$ cat src/rtl/alu_pkg.sv
// Shared definitions for the ALU issue/write-back stage: opcodes, FSM states,
// instruction field positions and opcode legality.
package alu_pkg;

    localparam logic [5:0] OP_ADD = 6'h00;
    localparam logic [5:0] OP_SUB = 6'h01;
    localparam logic [5:0] OP_MUL = 6'h02;
    localparam logic [5:0] OP_DIV = 6'h03;
    localparam logic [5:0] OP_CMP = 6'h04;
    localparam logic [5:0] OP_NOT = 6'h08;
    localparam logic [5:0] OP_AND = 6'h09;
    localparam logic [5:0] OP_OR  = 6'h0A;
    localparam logic [5:0] OP_XOR = 6'h0B;

    localparam int unsigned OP_MSB  = 15;
    localparam int unsigned OP_LSB  = 10;
    localparam int unsigned RD_MSB  = 9;
    localparam int unsigned RD_LSB  = 7;
    localparam int unsigned RS1_MSB = 6;
    localparam int unsigned RS1_LSB = 4;
    localparam int unsigned RS2_MSB = 3;
    localparam int unsigned RS2_LSB = 1;

    typedef enum logic [1:0] {IDLE, EXEC, WB} state_e;

    function automatic logic is_legal_op(input logic [5:0] op);
        case (op)
            OP_ADD, OP_SUB, OP_MUL, OP_DIV, OP_CMP,
            OP_NOT, OP_AND, OP_OR, OP_XOR: return 1'b1;
            default:                       return 1'b0;
        endcase
    endfunction

endpackage

$ cat src/rtl/alu_issue_stage_regfile.sv
// Register file: one synchronous write port, three combinational read ports.
module alu_regfile #(
    parameter int unsigned REGS = 8,
    parameter int unsigned DW   = 8,
    parameter int unsigned AW   = 3
) (
    input  logic          clk_i,
    input  logic          rst_i,
    input  logic          we_i,
    input  logic [AW-1:0] waddr_i,
    input  logic [DW-1:0] wdata_i,
    input  logic [AW-1:0] raddr_a_i,
    input  logic [AW-1:0] raddr_b_i,
    input  logic [AW-1:0] raddr_dbg_i,
    output logic [DW-1:0] rdata_a_o,
    output logic [DW-1:0] rdata_b_o,
    output logic [DW-1:0] rdata_dbg_o
);

    logic [DW-1:0] rf_q [REGS];

    always_ff @(posedge clk_i or posedge rst_i) begin
        if (rst_i) begin
            for (int i = 0; i < REGS; i++) rf_q[i] <= '0;
        end else if (we_i) begin
            rf_q[waddr_i] <= wdata_i;
        end
    end

    assign rdata_a_o   = rf_q[raddr_a_i];
    assign rdata_b_o   = rf_q[raddr_b_i];
    assign rdata_dbg_o = rf_q[raddr_dbg_i];

endmodule

$ cat src/rtl/alu_issue_stage.sv
// Issue/write-back stage for the 8-bit ALU: one instruction in flight, operands
// registered at accept, result written back at the end of EXEC.
module alu_issue_stage
    import alu_pkg::*;
#(
    parameter int unsigned REGS = 8,
    parameter int unsigned DW   = 8
) (
    input  logic          clk_i,
    input  logic          rst_i,
    input  logic          instr_valid_i,
    output logic          instr_ready_o,
    input  logic [15:0]   instr_i,
    input  logic          ld_en_i,
    input  logic [2:0]    ld_addr_i,
    input  logic [DW-1:0] ld_data_i,
    output logic [DW-1:0] alu_a_o,
    output logic [DW-1:0] alu_b_o,
    output logic [5:0]    alu_op_o,
    input  logic [15:0]   alu_result_i,
    output logic          wb_valid_o,
    output logic [2:0]    wb_rd_o,
    output logic [DW-1:0] wb_data_o,
    output logic          zero_flag_o,
    output logic          div_err_o,
    input  logic [2:0]    dbg_addr_i,
    output logic [DW-1:0] dbg_data_o
);

    state_e        state_q;
    logic [DW-1:0] alu_a_q, alu_b_q;
    logic [5:0]    alu_op_q;
    logic [2:0]    rd_q;
    logic          wb_valid_q, zero_q, div_err_q;
    logic [2:0]    wb_rd_q;
    logic [DW-1:0] wb_data_q;

    logic [DW-1:0] rs1_data, rs2_data;
    logic          legal, div_zero, wb_fire;
    logic [DW-1:0] res_d;
    logic          rf_we;
    logic [2:0]    rf_waddr;
    logic [DW-1:0] rf_wdata;

    logic unused_bits;
    assign unused_bits = ^{alu_result_i[15:DW], instr_i[0]};

    always_comb begin
        legal    = is_legal_op(alu_op_q);
        div_zero = (alu_op_q == OP_DIV) && (alu_b_q == '0);
        res_d    = alu_result_i[DW-1:0];
        if (alu_op_q == OP_CMP) res_d = {{(DW-2){1'b0}}, alu_result_i[1:0]};
        if (div_zero)           res_d = '1;
    end

    // Loads and write-backs never collide: loads only land in IDLE.
    assign wb_fire  = (state_q == EXEC) && legal;
    assign rf_we    = wb_fire || ((state_q == IDLE) && ld_en_i);
    assign rf_waddr = wb_fire ? rd_q  : ld_addr_i;
    assign rf_wdata = wb_fire ? res_d : ld_data_i;

    alu_regfile #(
        .REGS (REGS),
        .DW   (DW),
        .AW   (3)
    ) u_regfile (
        .clk_i       (clk_i),
        .rst_i       (rst_i),
        .we_i        (rf_we),
        .waddr_i     (rf_waddr),
        .wdata_i     (rf_wdata),
        .raddr_a_i   (instr_i[RS1_MSB:RS1_LSB]),
        .raddr_b_i   (instr_i[RS2_MSB:RS2_LSB]),
        .raddr_dbg_i (dbg_addr_i),
        .rdata_a_o   (rs1_data),
        .rdata_b_o   (rs2_data),
        .rdata_dbg_o (dbg_data_o)
    );

    always_ff @(posedge clk_i or posedge rst_i) begin
        if (rst_i) begin
            state_q    <= IDLE;
            alu_a_q    <= '0;
            alu_b_q    <= '0;
            alu_op_q   <= '0;
            rd_q       <= '0;
            wb_valid_q <= 1'b0;
            wb_rd_q    <= '0;
            wb_data_q  <= '0;
            zero_q     <= 1'b0;
            div_err_q  <= 1'b0;
        end else begin
            wb_valid_q <= 1'b0;
            unique case (state_q)
                IDLE: begin
                    if (instr_valid_i) begin
                        alu_a_q  <= rs1_data;
                        alu_b_q  <= rs2_data;
                        alu_op_q <= instr_i[OP_MSB:OP_LSB];
                        rd_q     <= instr_i[RD_MSB:RD_LSB];
                        state_q  <= EXEC;
                    end
                end
                EXEC: begin
                    if (legal) begin
                        wb_valid_q <= 1'b1;
                        wb_rd_q    <= rd_q;
                        wb_data_q  <= res_d;
                        zero_q     <= (res_d == '0);
                        if (div_zero) div_err_q <= 1'b1;
                    end
                    state_q <= WB;
                end
                WB:      state_q <= IDLE;
                default: state_q <= IDLE;
            endcase
        end
    end

    assign instr_ready_o = (state_q == IDLE);
    assign alu_a_o       = alu_a_q;
    assign alu_b_o       = alu_b_q;
    assign alu_op_o      = alu_op_q;
    assign wb_valid_o    = wb_valid_q;
    assign wb_rd_o       = wb_rd_q;
    assign wb_data_o     = wb_data_q;
    assign zero_flag_o   = zero_q;
    assign div_err_o     = div_err_q;

endmodule
$ cat config.mk
export PLATFORM = ihp-sg13g2
export DESIGN_NAME = alu_issue_stage
export DESIGN_NICKNAME = d
export VERILOG_FILES = /design/src/rtl/alu_pkg.sv /design/src/rtl/alu_issue_stage_regfile.sv /design/src/rtl/alu_issue_stage.sv
export SDC_FILE = /design/constraint.sdc
export NUM_CORES = 1
export LEC_CHECK = 0
export ABC_AREA = 1
export BUFFER_PORTS_ARGS = -buffer_cell sg13g2_buf_1
export CAP_MARGIN = 10
export CORE_UTILIZATION = 55
export DETAILED_ROUTE_END_ITERATION = 10
export PLACE_DENSITY = 0.75
export SYNTH_ARGS = -nofsm -noshare
export SYNTH_HDL_FRONTEND = slang
export SYNTH_HIERARCHICAL = 1
export SYNTH_SLANG_ARGS = --single-unit
$ cat constraint.sdc
create_clock -name clk_i -period 4.16 [get_ports clk_i]
set_input_delay 0.208 -clock clk_i [delete_from_list [all_inputs] [get_ports clk_i]]
set_output_delay 0.208 -clock clk_i [all_outputs]
set_load 0.02 [all_outputs]
# [Yosys cells after proc, flatten, opt, wreduce, memory -nomap -nowiden]
# Memory sizes are Yosys's and may differ from the RTL's.
# Index checks and enable logic that the tools add are counted.
[word_totals] regBits=105 latchBits=0 ramBits=0 romBits=16 in_bits=50 output_inout_bits=45 mem_count=1
[op_classes] add_sub_neg=0 n_mul=0 n_div=0 n_lt_le_gt_ge=5 eq_ne=4 shifts=0 muxes=21 n_bitwise=4 reduce_logical=12
[memory_table] memory="(no name shown)" depth=16 width=1 rd=1 rd_clocked_by_memory_dff=0 wr=0 line="alu_pkg.sv:27" text="case (op)"
[op_table] op="$mux W8" count=10
[op_table] op="$bmux W8 S3" count=3
[op_table] op="$bwmux W64" count=1
[op_table] op="$demux W8 S3" count=1
[op_table] op="$ge A4 B4 Y1 const B" count=4
[op_table] op="$logic_not A8 Y1" count=2
[op_table] op="$not A3 Y4" count=4
[op_table] op="$eq A6 B2 Y1 const B" count=1
[op_table] op="$eq A6 B3 Y1 const B" count=1
[op_table] op="$logic_and A1 B1 Y1" count=4
[op_table] op="$logic_not A2 Y1" count=2
[op_table] op="$lt A4 B1 Y1 const B" count=1
[op_table] op="$pmux W2 S2" count=1
[op_table] op="$reduce_and A2 Y1" count=2
[op_table] op="$mux W1" count=3
[op_table] op="$mux W3" count=1
[op_table] op="$reduce_and A3 Y1" count=1
[op_table] op="$eq A2 B1 Y1 const B" count=1
[op_table] op="$mux W2" count=1
[op_table] op="$ne A2 B2 Y1 const B" count=1
[op_table] op="$logic_or A1 B1 Y1" count=1

# [Logic depth before layout (Yosys ltp)]
# Gate-level depths: netlist of run 1.
[logic_depth] depth_word=10 depth_mapped=15 mapped_depth_nobuf=12

# [By module]
# The synthesis of run 1 kept the hierarchy.
[modules_own_cells] mod="alu_regfile" n_inst=1 cells_each=757 area_per_inst_um2=8587.6 seq_area_each_um2=3135.3
[modules_own_cells] mod="alu_issue_stage" n_inst=1 cells_each=192 area_per_inst_um2=3512.7 seq_area_each_um2=2008.5

# [Least setup slack after synthesis of run 1]
# Ideal clock, no wire load.
[synth_path] path_type="register to register" startpoint="reg alu_op_q[2], in the netlist alu_op_o[2]" endpoint="reg u_regfile/rf_q[32] (netlist bit)" setup_time_ns=0.120 arrival_time_ns=1.334 path_slack_ns=2.705 stages_incl_launch_ff=15 period_less_slack_ns=1.455 path_cell_list="dfrbpq_1 inv_2 nor2_2 nand2_2 nand2_1 nand2_2 inv_8 buf_16 nand2_2 o21ai_1 inv_1 nor3_2 buf_8 nor2_2 a21oi_2"
[synth_via] elab_chain_len=10
[synth_lines] element="start: declaration" line="alu_issue_stage.sv:32" text="logic [5:0] alu_op_q;"
[synth_lines] element="start signal: assignment" line="alu_issue_stage.sv:99" text="alu_op_q <= instr_i[OP_MSB:OP_LSB];"
[synth_lines] element="$mem_v2 Z16 W1 (*)"
[synth_lines] element="$mux W1 (*)" line="alu_pkg.sv:27"
[synth_lines] element="$logic_and A1 B1 Y1 (*)" line="alu_issue_stage.sv:57" text="assign wb_fire = (state_q == EXEC) && legal;"
[synth_lines] element="$mux W3 (*)" line="alu_issue_stage.sv:59" text="assign rf_waddr = wb_fire ? rd_q : ld_addr_i;"
[synth_lines] element="net rf_waddr[1]" line="alu_issue_stage.sv:42" text="logic [2:0] rf_waddr;"
[synth_lines] element="$not A3 Y4 (not written as such) (*)" line="alu_issue_stage_regfile.sv:26" text="rf_q[waddr_i] <= wdata_i;"
[synth_lines] element="$ge A4 B4 Y1 (not written as such) or $lt A4 B1 Y1 (tied branches)" line="alu_issue_stage_regfile.sv:26"
[synth_lines] element="$logic_and A1 B1 Y1 (not written as such)" line="alu_issue_stage_regfile.sv:26"
[synth_lines] element="$mux W8 (not written as such)" line="alu_issue_stage_regfile.sv:26"
[synth_lines] element="$demux W8 S3 (*)" line="alu_issue_stage_regfile.sv:26"
[synth_lines] element="$bwmux W64 (*)" line="alu_issue_stage_regfile.sv:26"
[synth_lines] element="end signal: indexed assignment" line="alu_issue_stage_regfile.sv:26"
[synth_lines] element="end: declaration" line="alu_issue_stage_regfile.sv:20" text="logic [DW-1:0] rf_q [REGS];"
# The timed path passes the listed nets; every way through them passes the cells marked *.
# A chain may end at the register's enable or synchronous reset.

# [Worst setup path after layout of run 1]
[layout_path] startpoint="reg alu_op_q[2], in the netlist alu_op_o[2]" endpoint="reg u_regfile/rf_q[45] (netlist bit)"
# Same word-level chain as after synthesis.

==> flow_metrics.tcl, run 1 <==
set metrics [dict create \
    status "complete, but fails checks" \
    violations "max-fanout violations" \
    path_clk_slew_ns 0.03 \
    dr_total_vias 6237 \
    stdcell_area_sq_um 13400 \
    drv_cap 0 \
    grt_max_degree 17 \
    cts_made_buffers 17 \
    rows 38 \
    synth.top_cells.by_area "dfrbpq_1 43%, nand2_1 23%, o21ai_1 6.4%, nand3_1 5.8%, inv_1 4.6%" \
    path_cells "inv_2, nor2_2, nand2_2, nand2_1, nand2_2, inv_8, buf_1, buf_1, o21ai_1, inv_1, nand3_1, buf_1, buf_1, o21ai_1" \
    grt_pass1_wl_microns 38700 \
    fin_nets 1132 \
    drc 0 \
    cts_tree "done" \
    ys_ff_latch 105 \
    port_buffers 85 \
    clock_skew_ns 0.00466 \
    synthCells 949 \
    wirelength_microns 25100 \
    critical_path_arrival_ns 2.43 \
    die-area_sq_um 33600 \
    hp-class "input port to register" \
    wl_per_cell_microns 23.1 \
    drtIter0Drc 393 \
    synth_ff_type "dfrbpq_1" \
    yosysTopAreaCell "dfrbpq_1" \
    antenna_found_initial 0 \
    post_dp_cell_area_sq_um 12600 \
    drv_fanout 1 \
    seq_area_frac_synth 0.425 \
    clockBufferDepth 2 \
    antennaDiodeCount 0 \
    yosysUniqueCellTypes 23 \
    crit_top_cell "buf_1" \
    synth_area_sq_um 12100 \
    synth.top_cell.area_share 0.425 \
    total_leakage_power_nw 552 \
    grt_remaining_overflow 0 \
    yosysMostFrequentCell "nand2_1" \
    n_fill_cell 1172 \
    cts_resized 0 \
    die_w_microns 183 \
    slew_headroom 0.827 \
    fin_crit_ns 2.26 \
    rsz0062_at_grt "no" \
    clk_latency_ns 0.30 \
    die_h_microns 183 \
    worstSetupPathType "register to register" \
    seq_area_sq_um 5140 \
    grtUsageTotal 0.101 \
    taps 0 \
    yosysWarningCount 4 \
    grt_pass1_vias 6063 \
    worstPathMaxFanout 8 \
    cellPowerDensity_nw_per_um2 284 \
    tightest_slew_ns 0.435 \
    initial_core_util 0.570 \
    htree_num_levels 4 \
    end_kind "register" \
    syn-num-nets 999 \
    cts.sinks 105 \
    power.total_w 0.00382 \
    cts_setup_buffers 0 \
    multi_input_area_sq_um 5670 \
    pin_count 95 \
    critPathMaxStageDelay_ns 0.37 \
    vias_per_cell 5.74 \
    area_growth_pct 11.0 \
    critical-path-top-delay-family "buffers and inverters" \
    max_freq_ghz 0.442 \
    finalHoldViolations 0 \
    finalMaxSlewViolations 0 \
    firstDrtPassIters 7 \
    hold_buffers 0 \
    setup_violations 0 \
    dp_hpwl_microns 20300 \
    worstSetupStartpointType "register" \
    worstPathRequired_ns 4.32 \
    root_buffer "buf_8" \
    path_buf_inv 7 \
    cpMaxStageDelayCell "nand3_1" \
    ant_nets 0 \
    syn_avg_cell_area_sq_um 12.8 \
    globalplace.congestion 0.475 \
    synthTopCellsByCount "381 x nand2_1, 105 x dfrbpq_1, 103 x inv_1, 85 x o21ai_1, 78 x nand3_1" \
    peakVddDrop_v 0.00792 \
    setup-tns-final_ns 0 \
    core_area_sq_um 21200 \
    final_layout_size_suffix_gt1_frac 0.0478 \
    timing.final.crit_share 0.544 \
]
tightest hold or removal path: cells and delay by family:
family | cells | cell delay, ns
compound gates | 1 | 0.03
simple gates | 1 | 0.03
buf+inv | 1 | 0.05
cell usage in the layout, fill, tap and decap left out:
cell	Yosys	routed
a21o_1	2	2
a21oi_1	12	12
a21oi_2	2	2
buf_1	3	165
buf_16	1	16
buf_8	4	1
dfrbpq_1	105	105
inv_1	103	110
inv_2	8	8
inv_8	1	1
mux2_1	21	21
nand2_1	381	381
nand2_2	11	11
nand2b_1	2	2
nand3_1	78	78
nor2_1	49	49
nor2_2	8	8
nor2b_1	25	25
nor2b_2	2	2
nor3_2	3	3
o21ai_1	85	85
state kept, by name, indices dropped and copies added, names as in the netlist, 2 cells and up:
| signal | count |
|---|---|
| u_regfile/rf_q | 64 |
| alu_a_o | 8 |
| alu_b_o | 8 |
| wb_data_o | 8 |
| alu_op_o | 6 |
| rd_q | 3 |
| wb_rd_o | 3 |
| state_q | 2 |
final cells by class:
class | count | share of cell area
multi-input combinational | 681 | 0.422
clock inverter | 7 | 0.00284
sequential | 105 | 0.383
clock buffer | 17 | 0.0558
inverter | 112 | 0.0474
timing repair buffer | 165 | 0.0891
per-stage QoR:
stage / std cells / setup slack [ns] / util / hold slack, ns
after detailed placement: 1063 / 1.97 / 0.596 / 0.281
after CTS: 1087 / 1.91 / 0.633 / 0.0566
after global routing: 1087 / 1.74 / 0.633 / 0.0608
after floorplan: 949 / 2.62 / - / 0.267
final: 1087 / 1.90 / 0.633 / 0.0865
after global placement: 1063 / 2.01 / 0.596 / 0.275
path summary, 6_finish.rpt:
path / start / endpoint / slack (ns) / cells after the start
worst max-delay path: alu_op_o[2]$_DFFE_PP0P_ / u_regfile/rf_q[45]$_DFFE_PP0P_ / 1.90 / 14
worst min-delay path: instr_i[10] / alu_op_o[0]$_DFFE_PP0P_ / 0.09 / 3
worst max register to register: alu_op_o[2]$_DFFE_PP0P_ / u_regfile/rf_q[45]$_DFFE_PP0P_ / 1.90 / 14
worst min register to register: div_err_o$_DFFE_PP0P_ / div_err_o$_DFFE_PP0P_ / 0.28 / 1
max in group asynchronous: rst_i / u_regfile/rf_q[54]$_DFFE_PP0P_ / 3.09 / 5
min in group asynchronous: rst_i / u_regfile/rf_q[1]$_DFFE_PP0P_ / 0.26 / 2
logic make-up after synthesis:
logic type | count (synthesis) | synth area share
AO/OA/AOI/OAI | 101 | 0.0772
buffers and inverters | 163 | 0.106
AND/OR/NAND/NOR | 559 | 0.360
flip-flops | 105 | 0.425
multiplexers | 21 | 0.0315
report_power, final:
part / total [W] / switching, W / internal (W)
logic: 0.000925 / 0.000593 / 0.000332
clock network: 0.000875 / 0.000294 / 0.000581
registers: 0.00202 / 0.000132 / 0.00188
per-layer routing:
layer	GRT usage	wire [microns]
Metal2	0.256	12600
Metal3	0.158	10900
Metal4	0.00227	1520
Metal5	0	1
Power figures use the tool's default switching activity.
==> run 2: changes to the inputs <==
Clock period 4.16 ns to 2.33 ns, I/O delays scaled along.
==> run 2 against run 1 <==
The flow still finishes with violations (max-fanout violations); cell area grew 1.1%; wire length is 1.4% higher; core utilization increased by 0.70 points; first-iteration DRC count fell by 14%; die area unchanged; critical endpoint is now u_regfile/rf_q[52]$_DFFE_PP0P_; clock power is 77% higher; combinational power is 83% higher; clock-buffer cell count did not move; non-clock buffer count up 10; worst hold slack worse by 0.060 ns; worst setup slack got worse by 1.4 ns; cell count grew 0.92%.
==> flow_metrics.tcl, run 2 (same netlist as run 1, synthesis figures left out) <==
set metrics [dict create \
    ant_nets 0 \
    fin_crit_ns 1.86 \
    core_area_sq_um 21200 \
    dp_hpwl_microns 20600 \
    finalHoldViolations 0 \
    grtUsageTotal 0.103 \
    end_kind "register" \
    clockBufferDepth 2 \
    antenna_found_initial 0 \
    worstPathRequired_ns 2.48 \
    cts_tree "done" \
    grt_pass1_vias 6119 \
    post_dp_cell_area_sq_um 12700 \
    rows 38 \
    slew_headroom 0.863 \
    total_leakage_power_nw 545 \
    min_path_cells 2 \
    root_buffer "buf_8" \
    wirelength_microns 25400 \
    pin_count 95 \
    path_clk_slew_ns 0.03 \
    vias_per_cell 5.76 \
    fin_nets 1142 \
    setup-tns-final_ns 0 \
    worstSetupPathType "register to register" \
    placed_cells_incl_taps 1065 \
    cts_made_buffers 17 \
    setup_violations 0 \
    initial_core_util 0.570 \
    drv_cap 0 \
    clk_latency_ns 0.30 \
    drv_fanout 1 \
    worst_r2r_path_depth 12 \
    r2r_setup_slack_ns 0.47 \
    grt_max_degree 17 \
    cts_resized 0 \
    drtIter0Drc 339 \
    worstSetupStartpointType "register" \
    die_h_microns 183 \
    worstPathMaxFanout 8 \
    taps 0 \
    die-area_sq_um 33600 \
    cts_setup_buffers 0 \
    grt_remaining_overflow 0 \
    clock_skew_ns 0.00472 \
    grt_pass1_wl_microns 39500 \
    dr_total_vias 6318 \
    final_layout_size_suffix_gt1_frac 0.0492 \
    top_register "u_regfile/rf_q" \
    finalMaxSlewViolations 0 \
    htree_num_levels 4 \
    timing.final.crit_share 0.796 \
    area_growth_pct 12.3 \
    violations "max-fanout violations" \
    peakVddDrop_v 0.0136 \
    hold_start "instr_i[8]" \
    n_fill_cell 1157 \
    die_w_microns 183 \
    max_freq_ghz 0.539 \
    min_to "rd_q[1]$_DFFE_PP0P_" \
    hold_buffers 7 \
    instances_no_fill 1097 \
    largest_register_ffs 64 \
    firstDrtPassIters 4 \
    rsz0062_at_grt "no" \
    cellPowerDensity_nw_per_um2 504 \
    critical_path_arrival_ns 2.01 \
    wl_per_cell_microns 23.2 \
    cts.sinks 105 \
    port_buffers 85 \
    hp-class "input port to register" \
    layout_commonest_cell "nand2_1" \
    globalplace.congestion 0.480 \
    drc 0 \
    final_cell_mix "381 x nand2_1, 165 x buf_1, 110 x inv_1, 105 x dfrbpq_1, 85 x o21ai_1" \
    crit-reg2reg-launch "alu_op_o[2]$_DFFE_PP0P_" \
    tightest_slew_ns 0.344 \
    status "complete, but fails checks" \
    antennaDiodeCount 0 \
    r2r_end "u_regfile/rf_q[52]$_DFFE_PP0P_" \
    stdcell_area_sq_um 13600 \
]
-- run 2: critical path, cell delays in order (launching register included) --
cell and delay, ns:
dfrbpq_1 0.21, inv_2 0.05, nor2_2 0.06, nand2_2 0.06, nand2_1 0.07, nand2_2 0.11
inv_8 0.04, buf_1 0.15, o21ai_1 0.19, nor2_1 0.14, nand2b_1 0.27, buf_1 0.22
o21ai_1 0.13
-- run 2: metrics by stage --
stage	worst slack (ns)	hold slack [ns]	total power, W	util
3_3_place_gp	0.556	0.277	0.00524	0.596
6_report	0.474	0.0264	0.00684	0.640
5_1_grt	0.282	0.00298	0.00719	0.640
2_1_floorplan	0.875	0.231	0.00475	-
3_5_place_dp	0.520	0.281	0.00530	0.596
4_1_cts	0.452	0.00492	0.00688	0.639
-- run 2: worst max-delay path by stage --
| stage | startpoint | endpoint | slack, ns | cells after the start |
|---|---|---|---|---|
| 2_1_floorplan | rst_i | u_regfile/rf_q[0]$_DFFE_PP0P_ | 0.88 | 1 |
| 3_3_place_gp | alu_op_o[2]$_DFFE_PP0P_ | u_regfile/rf_q[52]$_DFFE_PP0P_ | 0.56 | 12 |
| 3_5_place_dp | alu_op_o[2]$_DFFE_PP0P_ | u_regfile/rf_q[52]$_DFFE_PP0P_ | 0.52 | 12 |
| 4_1_cts | alu_op_o[2]$_DFFE_PP0P_ | u_regfile/rf_q[52]$_DFFE_PP0P_ | 0.45 | 12 |
| 5_1_grt | alu_op_o[2]$_DFFE_PP0P_ | u_regfile/rf_q[52]$_DFFE_PP0P_ | 0.28 | 13 |
| 6_report | alu_op_o[2]$_DFFE_PP0P_ | u_regfile/rf_q[52]$_DFFE_PP0P_ | 0.47 | 12 |
-- run 2: layer usage --
metal,wire length [microns],vias to the layer above,GRT usage
Metal5,0,-,0
Metal2,13500,2831,0.266
Metal3,10800,183,0.157
Metal4,1150,0,0.000267
Metal1,-,3304,-
-- run 2: final cells by class --
type / instances / area, sq um / area share
inverter: 112 / 637 / 0.0469
clock buffer: 17 / 749 / 0.0552
timing repair buffer: 175 / 1350 / 0.0991
clock inverter: 7 / 38.1 / 0.00280
sequential: 105 / 5140 / 0.379
multi-input combinational: 681 / 5670 / 0.417
-- run 2: power by group --
part	internal (W)	switching [W]	total, W
Clock	0.00104	0.000516	0.00155
Sequential	0.00336	0.000241	0.00361
Combinational	0.000601	0.00108	0.00169
==> run 3: changes to the inputs <==
Settings changed: CORE_UTILIZATION 55 to 53.
Clock period 2.33 ns to 1.7 ns, I/O delays scaled along.
==> run 3 against run 2 <==
The flow still finishes with violations (max-fanout violations); combinational power is 38% higher; die area is 3.1% higher; first-iteration DRC count up 19%; flip-flop and latch count is the same; clock-buffer cell count is the same; via count up 2.1%; worst setup slack got worse by 0.35 ns; sequential power increased by 37%; core utilization shrank 1.7 points; wire length increased by 6.6%.
==> flow_metrics.tcl, run 3 (same netlist as run 1, synthesis figures left out) <==
set metrics [dict create \
    core_area_sq_um 22200 \
    htree_num_levels 4 \
    grt_remaining_overflow 0 \
    grt_max_degree 17 \
    antenna_found_initial 0 \
    end_kind "register" \
    die-area_sq_um 34600 \
    wirelength_microns 27100 \
    final_cell_mix "381 x nand2_1, 169 x buf_1, 105 x inv_1, 105 x dfrbpq_1, 85 x o21ai_1" \
    layout_commonest_cell "nand2_1" \
    critPathMaxStageDelay_ns 0.26 \
    fin_util 0.623 \
    hp-class "input port to register" \
    drv_fanout 1 \
    tightest_slew_ns 0.297 \
    cpMaxStageDelayCell "o21ai_1" \
    violations "max-fanout violations" \
    finalMaxSlewViolations 0 \
    critical_path_arrival_ns 1.74 \
    die_w_microns 186 \
    ant_nets 0 \
    dr_total_vias 6449 \
    finalHoldViolations 0 \
    setup-tns-final_ns 0 \
    timing.final.crit_share 0.927 \
    slew_headroom 0.882 \
    clock_skew_ns 0.00937 \
    area_growth_pct 14.4 \
    root_buffer "buf_8" \
    grtUsageTotal 0.106 \
    total_leakage_power_nw 593 \
    cellPowerDensity_nw_per_um2 680 \
    grt_pass1_wl_microns 41600 \
    vias_per_cell 5.75 \
    worstSetupStartpointType "register" \
    globalplace.congestion 0.522 \
    path_buf_inv 3 \
    cts.sinks 105 \
    top_register "u_regfile/rf_q" \
    wl_metal3_microns 12100 \
    fin_crit_ns 1.58 \
    wl_metal4_microns 1270 \
    fin_nets 1166 \
    drtIter0Drc 405 \
    drc 0 \
    critical-path-top-delay-family "simple AND/OR/NAND/NOR gates" \
    die_h_microns 186 \
    stdcell_area_sq_um 13800 \
    port_buffers 85 \
    drv_cap 0 \
    peakVddDrop_v 0.0407 \
    path_cells "nor2_2, nand2_2, nand2_1, nand2_2, inv_8, buf_8, o21ai_1, nand2_1, nand2b_1, buf_2, o21ai_1" \
    max_freq_ghz 0.635 \
    clk_latency_ns 0.30 \
    wl_per_cell_microns 24.2 \
    firstDrtPassIters 5 \
    worstPathMaxFanout 8 \
    taps 0 \
    worstSetupPathType "register to register" \
    status "complete, but fails checks" \
    largest_register_ffs 64 \
    path_clk_slew_ns 0.03 \
    post_dp_cell_area_sq_um 12800 \
    grt_pass1_vias 6218 \
    routedLengthmetal2_microns 13700 \
    cts_made_buffers 17 \
    cts_tree "done" \
    worstPathRequired_ns 1.86 \
    pin_count 95 \
    initial_core_util 0.545 \
    rows 39 \
    final_layout_size_suffix_gt1_frac 0.0696 \
    antennaDiodeCount 0 \
    dp_hpwl_microns 21100 \
    clockBufferDepth 2 \
    setup_violations 0 \
]
-- run 3: where the power goes --
part,switching (W),internal [W]
clock network,0.000715,0.00142
registers,0.000336,0.00461
logic,0.00149,0.000840
total,0.00254,0.00687
-- run 3: layout make-up --
type / instances / area, sq um
multi-input combinational: 681 / 5670
fill: 1229 / 8380
timing repair buffer: 199 / 1590
sequential: 105 / 5140
clock buffer: 17 / 749
inverter: 112 / 646
clock inverter: 7 / 38.1
-- run 3: stage by stage --
stage | total power, W | instances | worst slack [ns] | hold slack, ns
4_1_cts | 0.00944 | 1110 | 0.0535 | 0.0165
2_1_floorplan | 0.00651 | 949 | 0.245 | 0.199
5_1_grt | 0.00992 | 1121 | -0.0102 | 0.0214
3_5_place_dp | 0.00727 | 1077 | 0.105 | 0.271
3_3_place_gp | 0.00721 | 1077 | 0.140 | 0.264
6_report | 0.00942 | 1121 | 0.125 | 0.0385
-- run 3: worst paths after layout --
path | from | end | slack (ns) | depth (start not counted)
max in group asynchronous | rst_i | u_regfile/rf_q[46]$_DFFE_PP0P_ | 1.05 | 4
worst max register to register | alu_op_o[3]$_DFFE_PP0P_ | u_regfile/rf_q[11]$_DFFE_PP0P_ | 0.12 | 11
worst max-delay path | alu_op_o[3]$_DFFE_PP0P_ | u_regfile/rf_q[11]$_DFFE_PP0P_ | 0.12 | 11
worst min register to register | u_regfile/rf_q[27]$_DFFE_PP0P_ | u_regfile/rf_q[27]$_DFFE_PP0P_ | 0.29 | 2
min in group asynchronous | rst_i | wb_data_o[2]$_DFFE_PP0P_ | 0.14 | 2
worst min-delay path | instr_valid_i | alu_op_o[5]$_DFFE_PP0P_ | 0.04 | 3
-- run 3: worst register-to-register path: cells and delay by family, from the launching register on --
family,cells,stage delay (ns)
flip-flops,1,0.23
AO/OA/AOI/OAI,2,0.37
buffers and inverters,3,0.27
AND/OR/NAND/NOR,6,0.56
-- run 3: timing repair --
action	4_1_cts	5_1_grt
hold endpoints to repair	9	0
setup buffers	0	11
hold buffers	9	0
gates resized for setup	0	15
endpoints found under the setup margin	0	53
-- run 3: routing by layer --
metal   global-route usage  up-vias  share of wire
Metal1                   -     3347              -
Metal2               0.264     2916           0.50
Metal3               0.169      181           0.45
Metal4             0.00155        5          0.047
Metal5                   0        -         0.0029
